===== src/rtl/taxi_trip_ctrl.sv =====
// taxi_trip_ctrl -- trip-level controller for the taxi meter.
//
// Turns the start / pause / stop push-buttons into the 2-bit trip state that
// drives the distance counter and fare logic, times passenger waiting in BCD
// mm:ss, counts completed trips and flags each trip completion.
//
// Ports:
//   clk        in   1   system clock (100 Hz nominal)
//   rst_n      in   1   asynchronous active-low reset
//   btn_start  in   1   raw start button level, asynchronous to clk
//   btn_pause  in   1   raw pause button level, asynchronous to clk
//   btn_stop   in   1   raw stop button level, asynchronous to clk
//   state      out  2   trip state: IDLE=00, MOVE=01, WAIT=11 (FSM state register)
//   wait_time  out  16  wait time this trip, BCD {tens-min, min, tens-sec, sec}
//   trip_count out  8   completed trips, binary, wraps 255 -> 0
//   trip_end   out  1   completion strobe
//
// Output strobe: trip_end is a valid-only strobe (there is no ready). It is
// high for exactly one cycle on each MOVE/WAIT -> IDLE transition; trip_count
// and wait_time are stable and describe the finished trip during that cycle.
module taxi_trip_ctrl #(
    parameter int TICKS_PER_SEC  = 100,
    parameter int WAIT_TIMEOUT_S = 600
) (
    input  logic        clk,
    input  logic        rst_n,
    input  logic        btn_start,
    input  logic        btn_pause,
    input  logic        btn_stop,
    output logic [1:0]  state,
    output logic [15:0] wait_time,
    output logic [7:0]  trip_count,
    output logic        trip_end
);

    localparam int PW = (TICKS_PER_SEC > 1) ? $clog2(TICKS_PER_SEC) : 1;
    // Seconds-in-episode counter: at least 13 bits, wide enough for the timeout.
    localparam int SW = ($clog2(WAIT_TIMEOUT_S + 1) > 13) ? $clog2(WAIT_TIMEOUT_S + 1) : 13;
    localparam logic [PW-1:0] PRE_LAST = PW'(TICKS_PER_SEC - 1);
    localparam logic [SW-1:0] SEC_MAX  = '1;
    localparam logic [SW-1:0] TIMEOUT  = SW'(WAIT_TIMEOUT_S);

    typedef enum logic [1:0] {
        ST_IDLE = 2'b00,
        ST_MOVE = 2'b01,
        ST_WAIT = 2'b11
    } state_t;

    // ---------------- button synchronisers and rising-edge detect ----------
    // Bit order everywhere: {stop, pause, start}.
    logic [2:0] btn_raw;
    logic [2:0] btn_s1, btn_s2, btn_p;
    logic [2:0] btn_ev;

    assign btn_raw = {btn_stop, btn_pause, btn_start};

    always_ff @(posedge clk or negedge rst_n) begin
        if (!rst_n) begin
            btn_s1 <= '0;
            btn_s2 <= '0;
            btn_p  <= '0;
        end else begin
            btn_s1 <= btn_raw;
            btn_s2 <= btn_s1;
            btn_p  <= btn_s2;
        end
    end

    // One event per press, however long the button is held.
    assign btn_ev = btn_s2 & ~btn_p;

    // ---------------- trip FSM ---------------------------------------------
    state_t          state_q, state_d;
    logic [PW-1:0]   prescaler;
    logic [SW-1:0]   sec_cnt;
    logic            clr_all;     // IDLE -> MOVE: new trip, clear the wait timer
    logic            clr_ep;      // MOVE -> WAIT: new waiting episode
    logic            end_trip;    // MOVE/WAIT -> IDLE
    logic            timeout_hit;
    logic            tick;

    assign timeout_hit = (WAIT_TIMEOUT_S != 0) && (sec_cnt == TIMEOUT);
    assign tick        = (state_q == ST_WAIT) && (prescaler == PRE_LAST);

    always_ff @(posedge clk or negedge rst_n) begin
        if (!rst_n) begin
            state_q <= ST_IDLE;
        end else begin
            state_q <= state_d;
        end
    end

    // Priority is stop > start > pause; events meaningless in a state are ignored.
    always_comb begin
        state_d  = state_q;
        clr_all  = 1'b0;
        clr_ep   = 1'b0;
        end_trip = 1'b0;
        case (state_q)
            ST_IDLE: begin
                if (btn_ev[0]) begin
                    state_d = ST_MOVE;
                    clr_all = 1'b1;
                end
            end
            ST_MOVE: begin
                if (btn_ev[2]) begin
                    state_d  = ST_IDLE;
                    end_trip = 1'b1;
                end else if (btn_ev[1]) begin
                    state_d = ST_WAIT;
                    clr_ep  = 1'b1;
                end
            end
            ST_WAIT: begin
                // A timeout is handled exactly like a stop press.
                if (btn_ev[2] || timeout_hit) begin
                    state_d  = ST_IDLE;
                    end_trip = 1'b1;
                end else if (btn_ev[0] || btn_ev[1]) begin
                    state_d = ST_MOVE;
                end
            end
            default: begin
                // Illegal encoding 2'b10: recover silently, no trip_end.
                state_d = ST_IDLE;
            end
        endcase
    end

    assign state = state_q;

    // ---------------- wait timer -------------------------------------------
    // One-second BCD increment with carry sec -> tens-sec (0..5) -> min ->
    // tens-min, saturating at 99:59.
    function automatic logic [15:0] bcd_inc(input logic [15:0] v);
        logic [15:0] r;
        r = v;
        if (v == 16'h9959) begin
            r = v;
        end else if (v[3:0] != 4'd9) begin
            r[3:0] = v[3:0] + 4'd1;
        end else begin
            r[3:0] = 4'd0;
            if (v[7:4] != 4'd5) begin
                r[7:4] = v[7:4] + 4'd1;
            end else begin
                r[7:4] = 4'd0;
                if (v[11:8] != 4'd9) begin
                    r[11:8] = v[11:8] + 4'd1;
                end else begin
                    r[11:8]  = 4'd0;
                    r[15:12] = v[15:12] + 4'd1;
                end
            end
        end
        return r;
    endfunction

    // The prescaler only runs in WAIT and holds in MOVE, so a fractional
    // second carries across pause/resume within one trip. Values are kept on
    // entry to IDLE so the fare display can still read the last trip.
    always_ff @(posedge clk or negedge rst_n) begin
        if (!rst_n) begin
            prescaler <= '0;
            sec_cnt   <= '0;
            wait_time <= '0;
        end else if (clr_all) begin
            prescaler <= '0;
            sec_cnt   <= '0;
            wait_time <= '0;
        end else begin
            if (state_q == ST_WAIT) begin
                prescaler <= tick ? '0 : prescaler + PW'(1);
            end
            if (clr_ep) begin
                sec_cnt <= '0;
            end else if (tick && (sec_cnt != SEC_MAX)) begin
                sec_cnt <= sec_cnt + SW'(1);
            end
            if (tick) begin
                wait_time <= bcd_inc(wait_time);
            end
        end
    end

    // ---------------- trip completion --------------------------------------
    always_ff @(posedge clk or negedge rst_n) begin
        if (!rst_n) begin
            trip_end   <= 1'b0;
            trip_count <= '0;
        end else begin
            trip_end <= end_trip;
            if (end_trip) begin
                trip_count <= trip_count + 8'd1;
            end
        end
    end

endmodule


===== config.mk =====
export PLATFORM = ihp-sg13g2
export DESIGN_NAME = taxi_trip_ctrl
export DESIGN_NICKNAME = d
export VERILOG_FILES = /design/src/rtl/taxi_trip_ctrl.sv
export SDC_FILE = /design/constraint.sdc
export NUM_CORES = 1
export LEC_CHECK = 0
export BUFFER_PORTS_ARGS = -buffer_cell sg13g2_buf_2
export CAP_MARGIN = 25
export CORE_ASPECT_RATIO = 1.25
export CORE_MARGIN = 20
export CORE_UTILIZATION = 35
export DETAILED_ROUTE_END_ITERATION = 7
export PLACE_DENSITY = 0.6
export SETUP_SLACK_MARGIN = 0.4
export SYNTH_ARGS = -nofsm -noshare
export SYNTH_HDL_FRONTEND = slang
export SYNTH_SLANG_ARGS = --single-unit

===== constraint.sdc =====
create_clock -name clk -period 4.1 [get_ports clk]
set_input_delay 0.41 -clock clk [delete_from_list [all_inputs] [get_ports clk]]
set_output_delay 0.41 -clock clk [all_outputs]
set_load 0.03 [all_outputs]

Yosys cells after proc, flatten, opt, wreduce, memory -nomap -nowiden
Cells that the tools add are included.
Cells by class
  mux-type cells: 29
  $add $sub $neg: 7
  divide/modulo/power cells: 0
  $lt $le $gt $ge: 0
  bitwise operators: 2
  multiply operators: 0
  shift operators: 0
  equality and inequality tests: 16
  reduce and logical (&&, ||, !) cells: 13
Operator list (number)
  16-bit 2-to-1 mux: 3
  13-bit 2-to-1 mux: 3
  7-bit 2-to-1 mux: 3
  4-bit by 1-bit adder with 4-bit output (second input constant): 4
  16-bit == test (second input constant): 1
  4-bit 2-to-1 mux: 4
  13-bit by 1-bit adder with 13-bit output (second input constant): 1
  13-bit by 10-bit == test with 1-bit output (second input constant): 1
  13-bit != test (second input constant): 1
  12-bit 2-to-1 mux: 1
  2-bit 2-to-1 mux: 5
  2-bit != test (second input constant): 5
  8-bit by 1-bit adder with 8-bit output (second input constant): 1
  8-bit 2-to-1 mux: 1
  4-bit != test (second input constant): 2
  7-bit by 1-bit adder with 7-bit output (second input constant): 1
  7-bit == test (second input constant): 1
  1-bit 2-to-1 mux: 7
  2-bit case mux with 3 select lines: 1
  3-bit AND reduction: 2
  5-bit AND reduction: 1
  4-bit by 3-bit != test with 1-bit output (second input constant): 1
  4-bit AND reduction: 1
  2-bit nonzero test: 2
  12 further kinds: 14
Word-level totals
  bits in registers: 56
  logic and storage cells: 79
  memory bits (writable): 0
  output and inout bits: 27
  latch bits: 0
  memories kept: 0
  bits of input ports: 5
  bits in read-only memories: 0

Logic depth before layout (Yosys ltp)
Gate-level depths: netlist of run 1.
  depth after elaboration: 7
  gate-level depth with buffers: 7
  depth with buffers taken out: 5

Worst setup path after synthesis of run 1
OpenSTA, ideal clock, no wires.
  path type: register to register
  start: register state_q[0], in the netlist state[0]
  end: register wait_time[15]
  setup time: 0.127 ns
  path slack: 2.643 ns
  arrival time: 1.330 ns
  cell stages (with the launch flop): 7
  data required time: 3.973 ns
  period minus slack after synthesis: 1.457 ns
  buffers on the path: 1
  cell sequence: dfrbpq_1 > buf_8 > nand4_1 > nor4_2 > nand4_1 > or3_1 > a21oi_1
On the way
  cells in the longest elaborated chain, start to end: 4
  elaborated cells on any way between the ends: 11
  classes of those cells: 5 x eq/ne; 2 x mux; 4 x reduce/logical
RTL lines
  start, declared: line 73  | state_t state_q, state_d;
  start signal, assigned: line 89  | state_q <= state_d;
  2-bit zero test / 2-bit == test (equally long branches): line 99, 83
  1-bit 2-to-1 mux / 1-bit logical AND (equally long branches): line 99, 83
  2-bit != test (no source line) / 2-bit nonzero test (equally long branches)
  5-bit AND reduction (no source line)
  end signal, assigned: line 182  | wait_time <= bcd_inc(wait_time);
  end, declared: line 31  | output logic [15:0] wait_time,
Parallel ways exist; a longest one is shown, timed or not.
A chain may end at the register's enable or synchronous reset.

Worst setup path in the final report of run 1
  start: register prescaler[0]
  end: register wait_time[7]
On the way
  cells in the longest elaborated chain, start to end: 4
RTL lines
  start, declared: line 74  | logic [PW-1:0] prescaler;
  start signal, assigned: line 174  | prescaler <= tick ? '0 : prescaler + PW'(1);
  7-bit == test: line 83  | assign tick = (state_q == ST_WAIT) && (prescaler == PRE_LAST);
  1-bit logical AND: line 83
  2-bit nonzero test (no source line)
  3-bit AND reduction (no source line)
Every way passes these cells.

==> results.yml, run 1 <==
placed_design:
  postPlaceCellArea_sq_mm: 0.00526
  hpwlAfterDp_microns: 6160
  portBuffers: 31
  post-place-ws_ns: 2.52
  gp_congestion: 0.472
sta:
  setup_viol: 0
  clock_skew_ns: 0.00747
  fmaxAchievable_ghz: 0.633
  period_needed_ns: 1.58
  holdWs_ns: 0.198
  final_hold_viol_count: 0
  relSlewSlack_pct: 81.9
  worst_slew_pin_slew_ns: 0.454
  report.final.slew_viol_count: 0
  setup_tns_ns: 0
  fin_crit_sh_pct: 38.6
  fin_ws_ns: 2.52
  drv_fanout: 0
  rsz0062_at_grt: "false"
critical_path:
  cp_max_fo: 6
  cp_cell_sequence: "nand4_1, nor4_2, buf_1, buf_1, nand4_1, xor2_1, nor2_1"
  r2r_cells: 7
  endpoint_kind: "flip-flop"
  crit_family: "simple AND/OR/NAND/NOR gates"
  critPathSlowestCell: "nor4_2"
  r2r_start: "prescaler[0]"
  critPathRequiredTime_ns: 4.21
  critPathMaxStageDelay_ns: 0.28
  path_buf_inv: 2
  reg2reg_slack_ns: 2.52
  start_kind: "flip-flop"
  critical_path_arrival_ns: 1.69
  worstSetupPathType: "flip-flop to flip-flop"
  r2r_end: "wait_time[7]"
pwr:
  swShare_pct: 17.5
  p_clk_share_pct: 17.6
  p_sw_uw: 187
  p_int_uw: 886
  pwr-share-seq_pct: 73.8
  pwr_density_cell_mw_per_mm2: 199
  p_comb_share_pct: 8.5
  power_leakage_uw: 0.530
  ir_worst_vdd_mv: 1.80
global_routing:
  grt_max_degree: 9
  grt-ovfl-total: 0
  grt_usage_pct: 4.50
  grt_pass1_vias: 2050
  grt_pass1_wl_microns: 12900
  antenna_found_initial: 0
clocking:
  clock_sinks: 56
  clock_latency_ns: 0.23
  cts_tree: "done"
  cts_made_buffers: 9
  clk_pin_slew_ns: 0.05
  post_cts_resized: 0
  cts_setup_buffers: 0
  clock_path_buffers: 2
  cts_hold_buf: 0
  cts_htree_levels: 3
  cts_root_buf: "buf_4"
synthesis:
  yosysSeqAreaShare_pct: 55.7
  yosysTopAreaCellShare_pct: 55.7
  muxShareOfSynthArea_pct: 2.58
  synth.distinct_cells: 27
  syn_area_sq_mm: 0.00492
  synth_compound_area_share_pct: 7.11
  yosys.area.top_type: "dfrbpq_1"
  ys_ff_latch: 56
  synthXorXnorAreaFrac_pct: 6.19
  synth.area.top_cells: "dfrbpq_1, nor2_1, a21oi_1"
  synth_cells: 273
  yosysWarningCount: 1
  syn_nets: 278
  synth_comb_area_leader: "simple AND/OR/NAND/NOR gates"
  synth_simple_gate_area_share_pct: 26.1
  syn-mean-instance-area_sq_um: 18.0
die:
  ioPinCount: 32
  taps: 0
  die_x_microns: 146
  row_count: 34
  die_area_sq_mm: 0.0252
  core_sq_mm: 0.0136
  die_h_microns: 173
  initial_utilization_pct: 36.3
layout:
  drive_gt1_share_pct: 12.7
  diodes: 0
  syn_to_final_growth_pct: 9.51
  final_nets: 330
  final_cell_area_sq_mm: 0.00539
  layout_common_cells: "dfrbpq_1, buf_2, nor2_1"
  layout_commonest_cell: "dfrbpq_1"
hold_path:
  hold_path.startpoint: "btn_s1[1]"
  min_path_cells: 0
  min_path_type: "flip-flop to flip-flop"
  whs_endpoint: "btn_s2[1]"
route:
  wl_per_cell_microns: 24.8
  wl_metal2_microns: 4820
  dr_wl_metal4_microns: 142
  drc: 0
  dr_wl_metal3_microns: 3050
  num_vias: 2051
  drt_iter0_markers: 91
  via_per_inst: 6.35
  drt_first_pass_iters: 4
  ant_nets: 0
  drt-total-wl_microns: 8010
run:
  cap_violations: 0
run_status:
  status: "completed"
[flip-flops by register name, summed over array words and instances (netlist names)]
name / count
sec_cnt: 13
prescaler: 7
state: 2
trip_count: 8
btn_s1: 3
btn_p: 3
btn_s2: 3
wait_time: 16
trip_end: 1
[worst max-delay path by stage]
| stage | start | to | slack [ns] | cells past startpoint |
|---|---|---|---|---|
| 3_5_place_dp | rst_n | wait_time[3] | 2.52 | 5 |
| 3_3_place_gp | rst_n | wait_time[3] | 2.54 | 5 |
| 5_1_grt | prescaler[0] | wait_time[7] | 2.37 | 7 |
| 4_1_cts | prescaler[0] | wait_time[7] | 2.52 | 7 |
| 2_1_floorplan | state[0] | wait_time[15] | 2.64 | 6 |
| 6_report | prescaler[0] | wait_time[7] | 2.52 | 7 |
[cells by family (layout without fill, tap and decap cells)]
kind of cell              after synthesis  in the layout
muxes                                   7              7
and+or+nand+nor                       135            135
xor gates and xnor gates               21             21
AOI/OAI and AO/OA                      38             38
DFF                                    56             56
buffers and inverters                  16             66
[stage by stage]
step                      total power, uW  util [%]  instances
after CTS                            1080      39.7        323
after global placement                896      38.8        314
after detailed placement              898      38.8        314
after floorplan                       858         -        273
final                                1070      39.7        323
after global routing                 1110      39.7        323
[cell usage after synthesis, drive strengths merged]
library cell  instances
a21o                  1
xor2                 10
a22oi                 1
dfrbpq               56
xnor2                11
nor4                  5
nor2                 26
nor3                  6
mux2                  7
a21oi                18
nand3                15
nand2b               10
and2                  8
or3                   6
nand4                14
nor2b                12
and4                  5
or2                   5
and3                  4
or4                   2
nand3b                3
o21ai                18
inv                  10
nand2                14
buf                   6
[worst register-to-register path: stages (launching register included)]
cell and delay [ns]:
dfrbpq_1 0.24, nand4_1 0.22, nor4_2 0.28, buf_1 0.19, buf_1 0.15, nand4_1 0.17, xor2_1 0.13, nor2_1 0.07
[final cells by class]
cell class / count / area, sq um
Clock buffer: 9 / 131
Multi-Input combinational cell: 201 / 2060
Fill cell: 850 / 8180
Timing Repair Buffer: 47 / 397
Inverter: 10 / 54.4
Sequential cell: 56 / 2740
[metal layers]
layer | vias up | share of wire [%] | track usage (%)
Metal4 | 0 | 1.8 | 0
Metal2 | 923 | 60 | 12.8
Metal3 | 22 | 38 | 6.17
Metal1 | 1106 | - | -
Metal5 | - | 0 | 0
[power by group through the flow]
| stage | sequential (uW) | combinational, uW | clock (uW) |
|---|---|---|---|
| after floorplan | 821 | 37.6 | 0 |
| after global placement | 803 | 93.8 | 0 |
| after detailed placement | 805 | 93.7 | 0 |
| after CTS | 794 | 94.0 | 197 |
| after global routing | 796 | 101 | 215 |
| final | 793 | 91.8 | 189 |
Note: power is estimated with default switching activity, not from simulation.
==> inputs of run 2 (changes only) <==
clock period = 1.58 ns   (was 4.1 ns; I/O delays follow)
==> run 2 against run 1 <==
Compared with the run above: sequential share of layout area shrank 5.7 points; die area is the same; hold slack got worse by 0.092 ns; combinational power grew to 3.4 times the previous value; sequential cell count unchanged; critical path depth down 1; utilization grew 5.3 points; first-iteration DRC count shrank 4.4%; final area rose by 13%; clock power increased to 3.0 times the previous value; sequential power rose to 2.6 times the previous value.
==> results.yml, run 2 (synthesized netlist as in run 1, its figures left out) <==
pwr:
  swShare_pct: 18.5
  p_clk_share_pct: 19.6
  ir_worst_vdd_mv: 3.59
  pwr-share-seq_pct: 69.9
  pwr_density_cell_mw_per_mm2: 482
  p_comb_share_pct: 10.5
  power_leakage_uw: 0.498
  p_int_uw: 2400
  power_uw: 2950
  p_sw_uw: 544
critical_path:
  critPathRequiredTime_ns: 1.71
  cp_max_fo: 5
  start_kind: "flip-flop"
  endpoint_kind: "flip-flop"
  critical_path_arrival_ns: 1.39
  worstSetupPathType: "flip-flop to flip-flop"
route:
  wl_per_cell_microns: 23.8
  drt_first_pass_iters: 4
  drc: 0
  ant_nets: 0
  drt_iter0_markers: 87
  drt-total-wl_microns: 9300
  via_per_inst: 6.02
  wl_metal2_microns: 5700
  num_vias: 2352
  dr_wl_metal3_microns: 3320
  dr_wl_metal4_microns: 282
layout:
  multi_input_area_sq_mm: 0.00213
  syn_to_final_growth_pct: 24.1
  top_register: "wait_time"
  fillers: 807
  layout_commonest_cell: "buf_1"
  area.sequential_sq_mm: 0.00276
  largest_reg_flops: 16
  reg.largest.list: "wait_time x16, sec_cnt x13, trip_count x8"
  layout_common_cells: "buf_1, dfrbpq_1, buf_2"
  final_nets: 391
  drive_gt1_share_pct: 21.5
  diodes: 0
  post-route-util_pct: 45.0
global_routing:
  grt-ovfl-total: 0
  grt_usage_pct: 5.02
  antenna_found_initial: 0
  grt_pass1_vias: 2264
  grt_max_degree: 9
  grt_pass1_wl_microns: 14100
placed_design:
  portBuffers: 31
  hpwlAfterDp_microns: 6410
  gp_congestion: 0.474
  post-place-ws_ns: 0.208
run_status:
  status: "completed"
die:
  initial_utilization_pct: 36.3
  taps: 0
  die_area_sq_mm: 0.0252
  core_sq_mm: 0.0136
  die_x_microns: 146
  die_h_microns: 173
  ioPinCount: 32
  row_count: 34
sta:
  rsz0062_at_grt: "true"
  fin_ws_ns: 0.318
  period_needed_ns: 1.26
  worst_slew_pin_slew_ns: 0.242
  fin_crit_sh_pct: 79.9
  setup_tns_ns: 0
  drv_fanout: 0
  relSlewSlack_pct: 90.4
  report.final.slew_viol_count: 0
  final_hold_viol_count: 0
  fmaxAchievable_ghz: 0.792
  setup_viol: 0
  clock_skew_ns: 0.00709
clocking:
  cts_tree: "done"
  clock_sinks: 56
  clock_path_buffers: 2
  cts_made_buffers: 9
  cts_htree_levels: 3
  clk_pin_slew_ns: 0.05
  clock_latency_ns: 0.24
  cts_root_buf: "buf_4"
run:
  cap_violations: 0
hold_path:
  min_path_type: "input pin to asynchronous set/reset pin"
## run 2: changes by cell type in the layout (fill, tap and decap cells not counted), moves of 2 or more
cell and change:
buf_2 +13, dlygate4sd3_1 +3, dfrbpq_2 +9, dfrbpq_1 -9, buf_8 +4, nand2_2 +2, buf_4 +4, nor2b_1 -5
nand2_1 -2, nor3_2 +2, nor3_1 -2, nor2b_2 +5, buf_1 +44
## run 2: worst paths after layout
path,from,end,slack [ns],depth (start not counted)
min reg2reg,btn_s1[0],btn_s2[0],0.20,0
min,rst_n,btn_s1[0],0.11,1
min in group clk,btn_s1[0],btn_s2[0],0.20,0
max reg2reg,prescaler[3],sec_cnt[5],0.32,6
max in group asynchronous,rst_n,wait_time[2],0.93,3
max,prescaler[3],sec_cnt[5],0.32,6
## run 2: per-layer routing
metal   share of wire, %  global-route usage, %  vias to the layer above
Metal1                 -                      -                     1235
Metal2                61                   14.7                     1067
Metal3                36                   6.58                       48
Metal4               3.0                      0                        2
Metal5             0.032                      0                        -
## run 2: what timing repair did
action	CTS	global route
setup buffers	27	19
setup endpoints to repair	37	41
resized for setup	20	15
pin swaps	13	9
endpoints found under the hold margin	3	0
hold buffers	3	0
cloned	0	0
## run 2: metrics by stage
| stage | instances | area [sq um] | hold slack (ns) |
|---|---|---|---|
| 6_report | 391 | 6110 | 0.106 |
| 3_5_place_dp | 326 | 5370 | 0.184 |
| 4_1_cts | 372 | 5890 | 0.0909 |
| 5_1_grt | 391 | 6110 | 0.0871 |
| 2_1_floorplan | 273 | 4960 | 0.184 |
| 3_3_place_gp | 326 | 5370 | 0.184 |
## run 2: area by class of cell
class,count,share of cell area (%)
Clock buffer,16,2.97
Inverter,10,0.891
Multi-Input combinational cell,201,34.8
Sequential cell,56,45.2
Timing Repair Buffer,108,16.1
## run 2: worst max-delay path, cell delays in order, from the launching register on
cell and delay (ns):
dfrbpq_1 0.22, or2_1 0.14, buf_1 0.10, nor4_2 0.20, o21ai_1 0.16, nor3_1 0.14, mux2_1 0.19
## run 2: power groups by stage
stage          logic [uW]  registers [uW]  clock network, uW
2_1_floorplan         104            2140                  0
3_3_place_gp          252            2090                  0
3_5_place_dp          251            2090                  0
4_1_cts               275            2060                600
5_1_grt               336            2060                644
6_report              309            2060                576
==> inputs of run 3 (changes only) <==
PLACE_DENSITY = 0.62   (was 0.6)
clock period = 1.1 ns   (was 1.58 ns; I/O delays follow)
==> run 3 against run 2 <==
Compared with the run above: the run now ends with negative setup slack unresolved; global-route usage is 0.48 points higher; via count increased by 5.5%; clock power is 41% higher; cell count increased by 16%.
==> results.yml, run 3 (synthesized netlist as in run 1, its figures left out) <==
clocking:
  cts_root_buf: "buf_4"
  clock_path_buffers: 2
  clk_pin_slew_ns: 0.06
  clock_latency_ns: 0.24
  clock_sinks: 56
  cts_made_buffers: 9
  cts_tree: "done"
  cts_htree_levels: 3
global_routing:
  grt_usage_pct: 5.50
  grt_max_degree: 9
  antenna_found_initial: 0
  grt_pass1_vias: 2466
  grt-ovfl-total: 0
  grt_pass1_wl_microns: 15800
pwr:
  swShare_pct: 18.4
  p_sw_uw: 846
  power_leakage_uw: 0.445
  pwr_density_cell_mw_per_mm2: 594
  p_comb_share_pct: 18.2
  ir_worst_vdd_mv: 12.4
  pwr-share-seq_pct: 64.2
  p_int_uw: 3760
  power_uw: 4610
  p_clk_share_pct: 17.6
sta:
  setup_viol: 43
  final_hold_viol_count: 0
  worst_slew_pin_slew_ns: 0.230
  clock_skew_ns: 0.00752
  rsz0062_at_grt: "true"
  drv_fanout: 0
  period_needed_ns: 1.26
  fin_crit_sh_pct: 115
  report.final.slew_viol_count: 0
  fin_ws_ns: -0.161
  fmaxAchievable_ghz: 0.793
  setup_tns_ns: -3.80
  relSlewSlack_pct: 90.8
  holdWs_ns: 0.126
hold_path:
  min_path_type: "input pin to asynchronous set/reset pin"
route:
  drt-total-wl_microns: 10200
  wl_per_cell_microns: 22.6
  via_per_inst: 5.49
  ant_nets: 0
  num_vias: 2482
  drt_iter0_markers: 109
  drt_first_pass_iters: 4
  drc: 0
die:
  die_x_microns: 146
  initial_utilization_pct: 36.3
  core_sq_mm: 0.0136
  row_count: 34
  taps: 0
  die_area_sq_mm: 0.0252
  ioPinCount: 32
  die_h_microns: 173
placed_design:
  gp_congestion: 0.487
  postPlaceCellArea_sq_mm: 0.00595
  portBuffers: 31
  hpwlAfterDp_microns: 6860
layout:
  final_cell_area_sq_mm: 0.00776
  layout_commonest_cell: "buf_1"
  final_nets: 452
  top_register: "wait_time"
  layout_common_cells: "buf_1, buf_8, dfrbpq_1"
  diodes: 0
  reg.largest.list: "wait_time x16, sec_cnt x13, trip_count x8"
  drive_gt1_share_pct: 32.1
  syn_to_final_growth_pct: 57.7
  largest_reg_flops: 16
  post-route-util_pct: 57.2
run_status:
  failed_checks: "negative setup slack"
  status: "finished with violations"
critical_path:
  r2r_start: "state[0]"
  cp_max_fo: 3
  reg2reg_slack_ns: -0.16
  r2r_end: "sec_cnt[4]"
  worstSetupPathType: "flip-flop to flip-flop"
  critical_path_arrival_ns: 1.39
  start_kind: "flip-flop"
  endpoint_kind: "flip-flop"
  r2r_cells: 8
  critPathRequiredTime_ns: 1.23
run:
  cap_violations: 0
==> run 3: how the worst max path moves through the flow <==
stage | from | to | cells after the start | slack, ns
detailed placement | prescaler[0] | sec_cnt[7] | 7 | -0.17
floorplan | state[0] | wait_time[15] | 6 | -0.24
CTS | state[1] | sec_cnt[7] | 7 | -0.12
global route | state[0] | sec_cnt[6] | 8 | -0.24
global placement | prescaler[0] | sec_cnt[7] | 7 | -0.12
finish | state[0] | sec_cnt[4] | 8 | -0.16
==> run 3: final cells by class <==
cell class,instances,area (sq um)
fillers,683,5810
flip-flops and latches,56,2790
repair buffers,169,2510
multi-input cells,201,2210
clock buffers,16,181
inverters,10,67.1
==> run 3: worst max-delay path, stage by stage (launching register included) <==
cell and delay, ns:
dfrbpq_2 0.21, nand4_1 0.17, buf_1 0.12, nor4_2 0.09, buf_2 0.13, o21ai_1 0.10
buf_1 0.10, nor3_2 0.07, mux2_1 0.17
==> run 3: power groups by stage <==
| stage | logic [uW] | registers, uW | clock network, uW |
|---|---|---|---|
| after CTS | 679 | 2950 | 845 |
| after floorplan | 158 | 3070 | 0 |
| after global routing | 886 | 2960 | 906 |
| after global placement | 442 | 2980 | 0 |
| final | 837 | 2960 | 813 |
| after detailed placement | 445 | 2990 | 0 |
==> run 3: timing repair <==
action	in CTS	in global routing
hold endpoints to repair	3	0
gates resized for setup	121	36
hold buffers	3	0
setup endpoints to repair	70	73
setup buffers	22	20
pin swaps	25	16
==> run 3: through the flow <==
stage	instances	setup WS (ns)
final	452	-0.161
after global routing	452	-0.238
after CTS	432	-0.124
after detailed placement	391	-0.171
after global placement	391	-0.122
after floorplan	273	-0.236
==> run 3: routing by layer <==
| layer | vias to the layer above | track usage, % | wire (microns) |
|---|---|---|---|
| Metal5 | - | 0 | 0 |
| Metal3 | 33 | 7.38 | 3800 |
| Metal4 | 0 | 0 | 273 |
| Metal2 | 1087 | 15.8 | 6140 |
| Metal1 | 1362 | - | - |
